$ cat src/rtl/rc4_stream_xor.sv
// ---------------------------------------------------------------------------
// rc4_stream_xor
//   Consumer side of an rc4 keystream interface. Keystream bytes from the
//   generator are buffered in a small FIFO and XORed with a message byte
//   stream, one byte per clock at full rate. Encrypt and decrypt are the same
//   operation. The first DROP_N keystream bytes of each message can be
//   discarded (RC4-drop[n]). All three byte streams use valid/ready.
//
//   Parameters
//     DROP_N      keystream bytes discarded after each start (0..255)
//     FIFO_DEPTH  keystream buffer depth, power of 2, >= 2
//     LEN_W       width of the message length and byte counter
//
//   Ports
//     clk, rst                 clock (rising edge), async active-high reset
//     start, msg_len           start pulse in IDLE, message length in bytes
//     busy, done, byte_cnt     message status
//     ks_valid/ks_byte/ks_ready      keystream input stream
//     din_valid/din/din_ready        message input stream
//     dout_valid/dout/dout_ready     result output stream
//
//   A second module, rc4_ks_fifo, holds the keystream buffer.
// ---------------------------------------------------------------------------

// ---------------------------------------------------------------------------
// rc4_ks_fifo
//   Byte FIFO with a combinational head. Push and pop in the same cycle are
//   both honoured and leave the count unchanged. Pointers wrap naturally
//   because DEPTH is a power of two.
//
//   Ports
//     clk, rst          clock, async active-high reset
//     push, wr_data     write strobe and byte (caller never pushes when full)
//     pop               read strobe (caller never pops when empty)
//     head              oldest stored byte
//     count             number of stored bytes (0..DEPTH)
//     full, nonempty    status flags derived from count
// ---------------------------------------------------------------------------
module rc4_ks_fifo #(
  parameter int DEPTH = 4,
  parameter int PTR_W = $clog2(DEPTH),
  parameter int CNT_W = PTR_W + 1
) (
  input  logic             clk,
  input  logic             rst,
  input  logic             push,
  input  logic [7:0]       wr_data,
  input  logic             pop,
  output logic [7:0]       head,
  output logic [CNT_W-1:0] count,
  output logic             full,
  output logic             nonempty
);

  localparam logic [CNT_W-1:0] FULL_CNT = CNT_W'(DEPTH);

  logic [PTR_W-1:0]      wr_ptr_reg;
  logic [PTR_W-1:0]      rd_ptr_reg;
  logic [CNT_W-1:0]      count_reg;
  logic [DEPTH-1:0][7:0] entry_q;

  // One register per slot; only the slot addressed by the write pointer
  // loads on a push.
  genvar gi;
  generate
    for (gi = 0; gi < DEPTH; gi++) begin : g_entry
      logic [7:0] data_reg;

      always_ff @(posedge clk or posedge rst) begin
        if (rst) begin
          data_reg <= 8'h00;
        end else if (push && (wr_ptr_reg == PTR_W'(gi))) begin
          data_reg <= wr_data;
        end
      end

      assign entry_q[gi] = data_reg;
    end
  endgenerate

  always_ff @(posedge clk or posedge rst) begin
    if (rst) begin
      wr_ptr_reg <= '0;
      rd_ptr_reg <= '0;
      count_reg  <= '0;
    end else begin
      if (push) begin
        wr_ptr_reg <= wr_ptr_reg + PTR_W'(1);
      end
      if (pop) begin
        rd_ptr_reg <= rd_ptr_reg + PTR_W'(1);
      end
      // Simultaneous push and pop cancel out in the count.
      if (push && !pop) begin
        count_reg <= count_reg + CNT_W'(1);
      end else if (pop && !push) begin
        count_reg <= count_reg - CNT_W'(1);
      end
    end
  end

  assign head     = entry_q[rd_ptr_reg];
  assign count    = count_reg;
  assign full     = (count_reg == FULL_CNT);
  assign nonempty = (count_reg != '0);

endmodule

module rc4_stream_xor #(
  parameter int DROP_N     = 0,
  parameter int FIFO_DEPTH = 4,
  parameter int LEN_W      = 16
) (
  input  logic             clk,
  input  logic             rst,
  input  logic             start,
  input  logic [LEN_W-1:0] msg_len,
  output logic             busy,
  output logic             done,
  output logic [LEN_W-1:0] byte_cnt,
  input  logic             ks_valid,
  input  logic [7:0]       ks_byte,
  output logic             ks_ready,
  input  logic             din_valid,
  input  logic [7:0]       din,
  output logic             din_ready,
  output logic             dout_valid,
  output logic [7:0]       dout,
  input  logic             dout_ready
);

  localparam int PTR_W = $clog2(FIFO_DEPTH);
  localparam int CNT_W = PTR_W + 1;
  localparam int EXT_W = LEN_W + 1;
  // Value of drop_cnt_reg when the final discarded byte is accepted.
  localparam logic [7:0] DROP_LAST = (DROP_N > 0) ? 8'(DROP_N - 1) : 8'd0;

  typedef enum logic [1:0] {
    ST_IDLE = 2'd0,
    ST_DROP = 2'd1,
    ST_XFER = 2'd2
  } state_t;

  state_t           state_reg;
  logic [LEN_W-1:0] rem_reg;        // message bytes not yet taken from din
  logic [LEN_W-1:0] byte_cnt_reg;   // dout bytes accepted downstream
  logic [7:0]       drop_cnt_reg;   // keystream bytes discarded so far
  logic             busy_reg;
  logic             done_zero_reg;  // done pulse for a zero-length message
  logic [7:0]       dout_reg;
  logic             dout_valid_reg;

  logic [7:0]       fifo_head;
  logic [CNT_W-1:0] fifo_count;
  logic             fifo_full;
  logic             fifo_nonempty;
  logic [EXT_W-1:0] fifo_count_ext;

  logic ks_room;
  logic out_free;
  logic ks_hs;
  logic fifo_push;
  logic drop_hs;
  logic din_hs;
  logic dout_hs;
  logic last_out;

  // -------------------------------------------------------------------------
  // Stream control
  // -------------------------------------------------------------------------
  assign fifo_count_ext = EXT_W'(fifo_count);

  // Only fetch keystream that this message will still consume. Because
  // count <= rem always holds, the FIFO drains to empty exactly when the
  // message ends and the next message starts keystream-aligned.
  assign ks_room = ({1'b0, rem_reg} > fifo_count_ext);

  // The output register can take a new byte if it is empty or being drained.
  assign out_free = !dout_valid_reg || dout_ready;

  always_comb begin
    ks_ready = 1'b0;
    case (state_reg)
      ST_DROP: ks_ready = 1'b1;
      ST_XFER: ks_ready = !fifo_full && ks_room;
      default: ks_ready = 1'b0;
    endcase
  end

  assign din_ready = (state_reg == ST_XFER) && fifo_nonempty &&
                     (rem_reg != '0) && out_free;

  assign ks_hs     = ks_valid && ks_ready;
  assign fifo_push = ks_hs && (state_reg == ST_XFER);
  assign drop_hs   = ks_hs && (state_reg == ST_DROP);
  assign din_hs    = din_valid && din_ready;
  assign dout_hs   = dout_valid_reg && dout_ready;

  // With rem at zero the output register holds the final byte of the
  // message, so its handshake ends the transfer.
  assign last_out  = (state_reg == ST_XFER) && (rem_reg == '0) && dout_hs;

  // -------------------------------------------------------------------------
  // Keystream buffer
  // -------------------------------------------------------------------------
  rc4_ks_fifo #(
    .DEPTH (FIFO_DEPTH),
    .PTR_W (PTR_W),
    .CNT_W (CNT_W)
  ) u_ks_fifo (
    .clk      (clk),
    .rst      (rst),
    .push     (fifo_push),
    .wr_data  (ks_byte),
    .pop      (din_hs),
    .head     (fifo_head),
    .count    (fifo_count),
    .full     (fifo_full),
    .nonempty (fifo_nonempty)
  );

  // -------------------------------------------------------------------------
  // Control FSM, counters and output register
  // -------------------------------------------------------------------------
  always_ff @(posedge clk or posedge rst) begin
    if (rst) begin
      state_reg      <= ST_IDLE;
      rem_reg        <= '0;
      byte_cnt_reg   <= '0;
      drop_cnt_reg   <= 8'd0;
      busy_reg       <= 1'b0;
      done_zero_reg  <= 1'b0;
      dout_reg       <= 8'h00;
      dout_valid_reg <= 1'b0;
    end else begin
      done_zero_reg <= 1'b0;

      // Output register: load on a din handshake, otherwise hold until the
      // consumer takes the byte.
      if (din_hs) begin
        dout_reg       <= din ^ fifo_head;
        dout_valid_reg <= 1'b1;
      end else if (dout_ready) begin
        dout_valid_reg <= 1'b0;
      end

      if (dout_hs) begin
        byte_cnt_reg <= byte_cnt_reg + LEN_W'(1);
      end

      case (state_reg)
        ST_IDLE: begin
          if (start) begin
            rem_reg      <= msg_len;
            byte_cnt_reg <= '0;
            drop_cnt_reg <= 8'd0;
            if (msg_len == '0) begin
              done_zero_reg <= 1'b1;
            end else begin
              busy_reg  <= 1'b1;
              state_reg <= (DROP_N > 0) ? ST_DROP : ST_XFER;
            end
          end
        end

        ST_DROP: begin
          if (drop_hs) begin
            if (drop_cnt_reg == DROP_LAST) begin
              drop_cnt_reg <= 8'd0;
              state_reg    <= ST_XFER;
            end else begin
              drop_cnt_reg <= drop_cnt_reg + 8'd1;
            end
          end
        end

        ST_XFER: begin
          if (din_hs) begin
            rem_reg <= rem_reg - LEN_W'(1);
          end
          if (last_out) begin
            busy_reg  <= 1'b0;
            state_reg <= ST_IDLE;
          end
        end

        default: begin
          state_reg <= ST_IDLE;
          busy_reg  <= 1'b0;
        end
      endcase
    end
  end

  assign busy       = busy_reg;
  assign done       = done_zero_reg || last_out;
  assign byte_cnt   = byte_cnt_reg;
  assign dout_valid = dout_valid_reg;
  assign dout       = dout_reg;

endmodule
$ cat config.mk
export PLATFORM = ihp-sg13g2
export DESIGN_NAME = rc4_stream_xor
export DESIGN_NICKNAME = d
export VERILOG_FILES = /design/src/rtl/rc4_stream_xor.sv
export SDC_FILE = /design/constraint.sdc
export NUM_CORES = 1
export LEC_CHECK = 0
export BUFFER_PORTS_ARGS = -buffer_cell sg13g2_buf_2
export CELL_PAD_IN_SITES_DETAIL_PLACEMENT = 0
export CELL_PAD_IN_SITES_GLOBAL_PLACEMENT = 1
export CORE_MARGIN = 20
export CORE_UTILIZATION = 43
export CTS_CLUSTER_DIAMETER = 60
export DETAILED_ROUTE_END_ITERATION = 12
export GPL_ROUTABILITY_DRIVEN = 0
export PLACE_DENSITY = 0.81
export SKIP_CTS_REPAIR_TIMING = 1
export SLEW_MARGIN = 20
export SYNTH_ARGS = -nofsm -noshare
export SYNTH_HDL_FRONTEND = slang
export SYNTH_SLANG_ARGS = --single-unit
$ cat constraint.sdc
create_clock -name clk -period 2.3 [get_ports clk]
set_clock_uncertainty 0.1 [all_clocks]
set_input_delay 0.46 -clock clk [delete_from_list [all_inputs] [get_ports clk]]
set_output_delay 0.46 -clock clk [all_outputs]
set_load 0.02 [all_outputs]
==> results of run 1 <==
-- worst reg2reg max path, stage by stage, from the launching register on --
cell,delay (ps)
dfrbpq_1,210
nor3_2,190
nand4_1,170
nor3_2,180
a21oi_2,150
o21ai_1,110
buf_1,270
mux2_1,230
-- power groups by stage --
stage | clock [mW] | combinational (mW) | sequential, mW
2_1_floorplan | 0 | 1.06 | 2.96
3_3_place_gp | 0 | 1.25 | 2.99
3_5_place_dp | 0 | 1.27 | 3.01
4_1_cts | 0.962 | 1.28 | 2.99
5_1_grt | 1.02 | 1.39 | 3.04
6_report | 0.940 | 1.26 | 2.99
-- stage by stage --
step	hold WS [ps]	utilization, %	worst slack, ps	total power [mW]	area, µm²
2_1_floorplan	189	-	111	4.02	7810
3_3_place_gp	170	47.8	453	4.23	8260
3_5_place_dp	178	47.8	411	4.28	8260
4_1_cts	189	50.5	259	5.23	8730
5_1_grt	197	50.5	144	5.44	8730
6_report	185	50.5	279	5.19	8730
-- layer usage --
layer	track usage (%)	wire, µm	vias to the layer above	part of all wire (%)
Metal4	0	325	0	2.3
Metal2	17.1	7900	1494	55
Metal1	-	-	1682	-
Metal5	0	0	-	0
Metal3	10.0	6170	61	43
-- Yosys cell counts (2+ instances only) --
master / instances / area, µm²
inv_1: 18 / 98.0
dfrbpq_1: 82 / 4020
xnor2_1: 22 / 319
a21oi_2: 4 / 58.1
and2_1: 3 / 27.2
nand2b_1: 10 / 90.7
mux4_1: 8 / 305
nand4_1: 12 / 131
nor3_1: 12 / 109
and4_1: 2 / 29.0
o21ai_1: 29 / 263
buf_4: 2 / 29.0
or2_1: 4 / 36.3
xor2_1: 8 / 116
a22oi_1: 4 / 43.4
buf_1: 8 / 58.1
nor2_1: 37 / 269
a21o_1: 2 / 25.4
mux2_1: 33 / 599
nor3_2: 6 / 98.0
nand2_1: 32 / 232
nor2b_1: 3 / 27.2
and3_1: 2 / 25.4
buf_2: 4 / 36.3
nor4_1: 7 / 76.2
a221oi_1: 8 / 116
buf_8: 10 / 236
a21oi_1: 12 / 109
nand3_1: 14 / 127
-- cell families (layout without fill, tap and decap cells) --
group,count (synthesis),after routing,share of synthesized area [%]
simple gates,148,148,17.2
flops,82,82,51.4
buf+inv,43,149,6.43
xor+xnor,30,30,5.57
compound gates,59,59,7.87
mux,41,41,11.6
-- cell type report --
type | count | area share [%]
Inverter | 18 | 1.12
Clock buffer | 17 | 4.49
Clock inverter | 14 | 0.873
Sequential cell | 82 | 46.0
Multi-Input combinational cell | 278 | 37.8
Timing Repair Buffer | 100 | 9.71
-- worst max-delay path by stage --
stage | to | cells after the start
2_1_floorplan | busy | 1
3_3_place_gp | byte_cnt[15] | 7
3_5_place_dp | rem_reg[11] | 8
4_1_cts | ks_ready | 7
5_1_grt | ks_ready | 7
6_report | ks_ready | 7
==> impl_metrics.py, run 1 <==
metrics = {
    "clocking": {
        "clock_sinks": 82,
        "htree_levels": 4,
        "cts_tree": "done",
        "cts_buffer_depth": 2,
        "cts-buffers-inserted": 17,
        "clk_pin_slew_ps": 40,
        "insertion_delay_ps": 330,
        "cts-root-buf": "buf_4",
    },
    "cells_and_area": {
        "regArea_um2": 4020,
        "nNetsFinal": 535,
        "multi_input_area_um2": 3290,
        "areaGrowthSynthToFinish_pct": 11.7,
        "final_cell_mix": "dfrbpq_1 (82), buf_2 (67), nor2_1 (37)",
        "drive_above_1_share_pct": 19.1,
        "layout_commonest_cell": "dfrbpq_1",
        "largest_register_ff_count": 32,
        "insertedDiodeCount": 0,
        "fin_cells": 509,
        "nFillCells": 996,
    },
    "grt": {
        "grt_antenna_before_repair": 0,
        "grt_max_degree": 17,
        "overflow": 0,
        "grt_pass1_vias": 3496,
        "grt_pass1_wl_mm": 23.0,
        "globalRouteTotalUtil_pct": 6.57,
    },
    "timing": {
        "worst_pin_slew_ps": 332,
        "rsz0062_at_grt": "no",
        "hold_viol": 0,
        "fin_tns_setup_ps": 0,
        "maxClockFrequency_ghz": 0.495,
        "finalCritPeriodShare_pct": 87.9,
        "setup_viol": 0,
        "period_needed_ps": 2020,
        "drv_fanout": 1,
        "slew_headroom_pct": 86.8,
        "drv_slew": 0,
    },
    "placed_design": {
        "dpl.cell_count": 478,
        "io_buffers": 66,
        "dpl.hpwl_mm": 11.1,
    },
    "die": {
        "nWellTaps": 0,
        "ios": 67,
        "core_area_um2": 17300,
        "rows": 34,
        "die_w_um": 175,
        "initial_utilization_pct": 45.2,
        "die_area_um2": 30600,
        "die_h_um": 175,
    },
    "worst_setup_path": {
        "path_buf_inv": 1,
        "required_ps": 1740,
        "cp_top_family": "simple AND/OR/NAND/NOR gates",
        "crit_chain": "nor3_2 > nand4_1 > nor3_2 > nand3_1 > a21oi_1 > nor2_1 > buf_2",
        "worstRegToRegCells": 7,
        "cp_common_cell": "nor3_2",
        "cp_max_fo": 5,
        "reg2reg_to": "u_ks_fifo.g_entry[0].data_reg[0]",
        "crit_path_start": "rem_reg[4]",
        "slowest_stage": "dfrbpq_1",
        "reg2reg_slack_ps": 590,
        "cpPeakStageDelay_ps": 210,
        "setup.worst_path.class": "flop to output pin",
        "r2r-start": "rem_reg[4]",
        "crit_arrival_ps": 1460,
        "end_kind": "output pin",
        "start_kind": "flop",
    },
    "logic_synthesis": {
        "netlist_instances": 403,
        "syn_nets": 441,
        "synth_warnings": 1,
        "ys_seq_area_share_pct": 51.4,
        "ys_types": 34,
        "synth_top_flop_cell": "dfrbpq_1",
        "ys_ff_latch": 82,
        "syn_area_um2": 7810,
        "synth.avg_cell_area_um2": 19.4,
    },
    "pwr": {
        "powerDensity_nw_per_um2": 595,
        "combPwrFrac_pct": 24.3,
        "power_switching_mw": 1.27,
        "clockPowerShare_pct": 18.1,
        "p_leak_nw": 578,
        "power_frac_seq_pct": 57.6,
        "internal_power_mw": 3.92,
        "ir_drop_mv": 8.80,
        "switching_share_pct": 24.4,
    },
    "status": {
        "violations": "fanout limit",
        "status": "finished with violations",
    },
    "hold_path": {
        "min_path_cells": 2,
        "hold_path_class": "flop to flop",
        "hold_end": "dout[6]",
        "hold_start": "dout[6]",
    },
    "drt": {
        "wl_per_cell_um": 28.3,
        "num_vias": 3237,
        "firstDrtPassIters": 4,
        "via_per_inst": 6.36,
        "drc_errors": 0,
        "final_antenna_net_count": 0,
        "totalWireLength_mm": 14.4,
        "drt_iter0_drc": 160,
    },
    "run": {
        "drv_cap": 0,
    },
}
Power figures use the tool's default switching activity.
==> inputs of run 2 (changes only) <==
BUFFER_PORTS_ARGS = -buffer_cell sg13g2_buf_4   (was -buffer_cell sg13g2_buf_2)
CORE_MARGIN = unset   (was 20)
==> impl_metrics.py, run 2 (synthesized netlist as in run 1, its figures left out) <==
metrics = {
    "status": {
        "status": "finished with violations",
        "violations": "fanout limit",
    },
    "drt": {
        "wl_per_cell_um": 26.8,
        "num_vias": 3138,
        "dr_wl_metal3_mm": 6.12,
        "firstDrtPassIters": 4,
        "drt_iter0_drc": 148,
        "wl_metal4_um": 86,
        "totalWireLength_mm": 13.6,
        "via_per_inst": 6.18,
        "drc_errors": 0,
        "final_antenna_net_count": 0,
        "wl_metal2_mm": 7.42,
    },
    "clocking": {
        "clk_pin_slew_ps": 40,
        "insertion_delay_ps": 340,
        "cts-root-buf": "buf_4",
        "htree_levels": 4,
        "cts_tree": "done",
        "cts-buffers-inserted": 17,
        "clock_sinks": 82,
        "cts_buffer_depth": 2,
    },
    "die": {
        "rows": 35,
        "core_area_um2": 17800,
        "die_area_um2": 28800,
        "ios": 67,
        "nWellTaps": 0,
        "initial_utilization_pct": 43.9,
        "die_w_um": 170,
        "die_h_um": 170,
    },
    "cells_and_area": {
        "nNetsFinal": 534,
        "regArea_um2": 4020,
        "final_area_um2": 9080,
        "final_cell_mix": "dfrbpq_1 (82), buf_4 (67), nor2_1 (37)",
        "largest_register_ff_count": 32,
        "areaGrowthSynthToFinish_pct": 16.1,
        "fin_cells": 508,
        "drive_above_1_share_pct": 18.9,
        "layout_commonest_cell": "dfrbpq_1",
        "nFillCells": 990,
        "insertedDiodeCount": 0,
        "multi_input_area_um2": 3290,
        "final_util_pct": 51.0,
    },
    "placed_design": {
        "placed_cell_area_um2": 8610,
        "dpl.cell_count": 477,
        "dpl.hpwl_mm": 10.6,
        "io_buffers": 66,
        "preCtsSetupSlack_ps": 347,
    },
    "worst_setup_path": {
        "worstRegToRegCells": 8,
        "cp_max_fo": 5,
        "setup.worst_path.class": "flop to output pin",
        "reg2reg_slack_ps": 580,
        "crit_arrival_ps": 1450,
        "r2r-start": "rem_reg[1]",
        "crit_path_start": "rem_reg[4]",
        "start_kind": "flop",
        "required_ps": 1740,
        "reg2reg_to": "rem_reg[15]",
        "end_kind": "output pin",
        "endpoint": "ks_ready",
    },
    "pwr": {
        "clockPowerShare_pct": 17.7,
        "switching_share_pct": 23.7,
        "p_leak_nw": 603,
        "power_mw": 5.22,
        "internal_power_mw": 3.99,
        "combPwrFrac_pct": 25.0,
        "power_frac_seq_pct": 57.3,
        "power_switching_mw": 1.24,
        "powerDensity_nw_per_um2": 576,
        "ir_drop_mv": 6.71,
    },
    "timing": {
        "maxClockFrequency_ghz": 0.497,
        "setup_viol": 0,
        "worst_pin_slew_ps": 327,
        "slew_headroom_pct": 87.0,
        "drv_fanout": 1,
        "drv_slew": 0,
        "hold_ws_ps": 184,
        "finalCritPeriodShare_pct": 87.4,
        "fin_ws_ps": 289,
        "hold_viol": 0,
        "fin_tns_setup_ps": 0,
        "period_needed_ps": 2010,
        "rsz0062_at_grt": "no",
    },
    "grt": {
        "grt_max_degree": 17,
        "grt_pass1_wl_mm": 22.0,
        "overflow": 0,
        "globalRouteTotalUtil_pct": 6.63,
        "grt_antenna_before_repair": 0,
        "grt_pass1_vias": 3351,
    },
    "run": {
        "drv_cap": 0,
    },
    "hold_path": {
        "hold_path_class": "flop to flop",
        "hold_start": "dout[0]",
    },
}
-- run 2: cell types whose count changed in the layout (fill, tap and decap cells not counted) --
cell   change
buf_4     +66
buf_2     -67
-- run 2: layer usage --
layer | global-route usage, % | part of all wire (%) | up-vias
Metal1 | - | - | 1685
Metal2 | 16.5 | 54 | 1435
Metal3 | 10.7 | 45 | 18
Metal4 | 0 | 0.63 | 0
Metal5 | 0 | 0 | -
-- run 2: layout make-up --
class                           instances  area share, %
Sequential cell                        82           44.3
Multi-Input combinational cell        278           36.3
Timing Repair Buffer                   99           13.2
Clock buffer                           17           4.32
Inverter                               18           1.08
Clock inverter                         14          0.840
-- run 2: worst min-delay path by stage --
stage / to / slack, ps / cells after the start
after floorplan: u_ks_fifo.wr_ptr_reg[1] / 190 / 1
after global placement: dout[7] / 170 / 2
after detailed placement: dout[0] / 180 / 2
after CTS: dout[0] / 190 / 2
after global routing: u_ks_fifo.g_entry[2].data_reg[1] / 190 / 2
final: dout[0] / 180 / 2
-- run 2: power by group through the flow --
stage / sequential (mW) / clock (mW) / combinational, mW
6_report: 2.99 / 0.924 / 1.31
2_1_floorplan: 2.96 / 0 / 1.06
3_5_place_dp: 3.02 / 0 / 1.32
4_1_cts: 2.99 / 0.946 / 1.33
5_1_grt: 3.05 / 1.01 / 1.44
3_3_place_gp: 3.00 / 0 / 1.29
-- run 2: critical path, stage by stage (launching register included) --
cell and delay (ps):
dfrbpq_1 210, nor3_2 180, nand4_1 180, nor3_2 190
nand3_1 120, a21oi_1 90, nor2_1 50, buf_4 90
==> inputs of run 3 (changes only) <==
PLACE_DENSITY = 0.89   (was 0.81)
==> impl_metrics.py, run 3 (synthesized netlist as in run 1, its figures left out) <==
metrics = {
    "status": {
        "status": "finished with violations",
        "violations": "fanout limit",
    },
    "cells_and_area": {
        "layout_commonest_cell": "dfrbpq_1",
        "final_util_pct": 51.1,
        "largest_register_ff_count": 32,
        "final_area_um2": 9080,
        "multi_input_area_um2": 3290,
        "areaGrowthSynthToFinish_pct": 16.2,
        "fin_cells": 508,
        "nFillCells": 999,
        "final_cell_mix": "dfrbpq_1 (82), buf_4 (67), nor2_1 (37)",
        "regArea_um2": 4020,
        "insertedDiodeCount": 0,
        "nNetsFinal": 534,
        "drive_above_1_share_pct": 19.1,
    },
    "timing": {
        "fin_ws_ps": 293,
        "setup_viol": 0,
        "slew_headroom_pct": 86.0,
        "period_needed_ps": 2010,
        "hold_viol": 0,
        "hold_ws_ps": 188,
        "finalCritPeriodShare_pct": 87.3,
        "rsz0062_at_grt": "no",
        "drv_fanout": 1,
        "fin_tns_setup_ps": 0,
        "maxClockFrequency_ghz": 0.498,
        "worst_pin_slew_ps": 351,
        "drv_slew": 0,
    },
    "grt": {
        "grt_max_degree": 17,
        "grt_antenna_before_repair": 0,
        "grt_pass1_vias": 3389,
        "overflow": 0,
        "globalRouteTotalUtil_pct": 6.88,
        "grt_pass1_wl_mm": 22.8,
    },
    "pwr": {
        "combPwrFrac_pct": 25.4,
        "p_leak_nw": 599,
        "clockPowerShare_pct": 17.8,
        "switching_share_pct": 24.3,
        "ir_drop_mv": 5.83,
        "power_frac_seq_pct": 56.8,
        "power_switching_mw": 1.28,
        "powerDensity_nw_per_um2": 580,
        "internal_power_mw": 3.99,
        "power_mw": 5.27,
    },
    "clocking": {
        "htree_levels": 4,
        "clock_sinks": 82,
        "cts_buffer_depth": 2,
        "clk_pin_slew_ps": 30,
        "insertion_delay_ps": 330,
        "cts-root-buf": "buf_4",
        "cts-buffers-inserted": 17,
        "cts_tree": "done",
    },
    "drt": {
        "drt_iter0_drc": 233,
        "totalWireLength_mm": 14.1,
        "wl_metal2_mm": 8.09,
        "firstDrtPassIters": 4,
        "final_antenna_net_count": 0,
        "via_per_inst": 6.41,
        "num_vias": 3258,
        "drc_errors": 0,
        "dr_wl_metal3_mm": 5.76,
        "top_layer_used": "Metal4",
        "wl_per_cell_um": 27.8,
        "wl_metal4_um": 306,
    },
    "run": {
        "drv_cap": 0,
    },
    "die": {
        "rows": 35,
        "die_w_um": 170,
        "initial_utilization_pct": 43.9,
        "core_area_um2": 17800,
        "die_area_um2": 28800,
        "ios": 67,
        "die_h_um": 170,
        "nWellTaps": 0,
    },
    "placed_design": {
        "io_buffers": 66,
        "placed_cell_area_um2": 8610,
        "dpl.cell_count": 477,
        "dpl.hpwl_mm": 10.9,
        "preCtsSetupSlack_ps": 349,
    },
    "worst_setup_path": {
        "cp_max_fo": 5,
        "start_kind": "flop",
        "setup.worst_path.class": "flop to output pin",
        "end_kind": "output pin",
        "required_ps": 1740,
        "reg2reg_slack_ps": 460,
        "crit_arrival_ps": 1450,
    },
    "hold_path": {
        "hold_path_class": "flop to flop",
    },
}
==> run 3: changes by cell type in the layout (fill, tap and decap cells not counted) <==
cell / change
buf_1: -1
buf_2: +1
==> run 3: power by group through the flow <==
stage                     clock [mW]  combinational, mW  sequential (mW)
after floorplan                    0               1.06             2.96
after CTS                      0.955               1.34             3.00
after global placement             0               1.30             2.99
after global routing            1.01               1.46             3.05
after detailed placement           0               1.33             3.02
final                          0.937               1.34             2.99
==> run 3: cell type report <==
class                   instances  share of cell area, %
clock buffers                  17                   4.32
clock inverters                14                  0.839
inverters                      18                   1.08
multi-input cells             278                   36.3
flip-flops and latches         82                   44.3
repair buffers                 99                   13.2
==> run 3: layer usage <==
metal	track usage, %	up-vias
Metal5	0	-
Metal4	0.0475	0
Metal3	9.65	77
Metal2	18.9	1502
Metal1	-	1679
==> run 3: final timing paths <==
path                                                         end        from  depth (start not counted)
worst max-delay path                                    ks_ready  rem_reg[4]                          7
worst min-delay path                                     dout[2]     dout[2]                          2
worst max register to register                           dout[4]  rem_reg[2]                          8
worst min register to register                           dout[2]     dout[2]                          2
max in group asynchronous       u_ks_fifo.g_entry[1].data_reg[3]         rst                          5
min in group asynchronous       u_ks_fifo.g_entry[2].data_reg[0]         rst                          3
==> run 3: critical path, stage by stage (launching register included) <==
cell	delay [ps]
dfrbpq_1	210
nor3_2	180
nand4_1	180
nor3_2	180
nand3_1	120
a21oi_1	90
nor2_1	60
buf_4	100
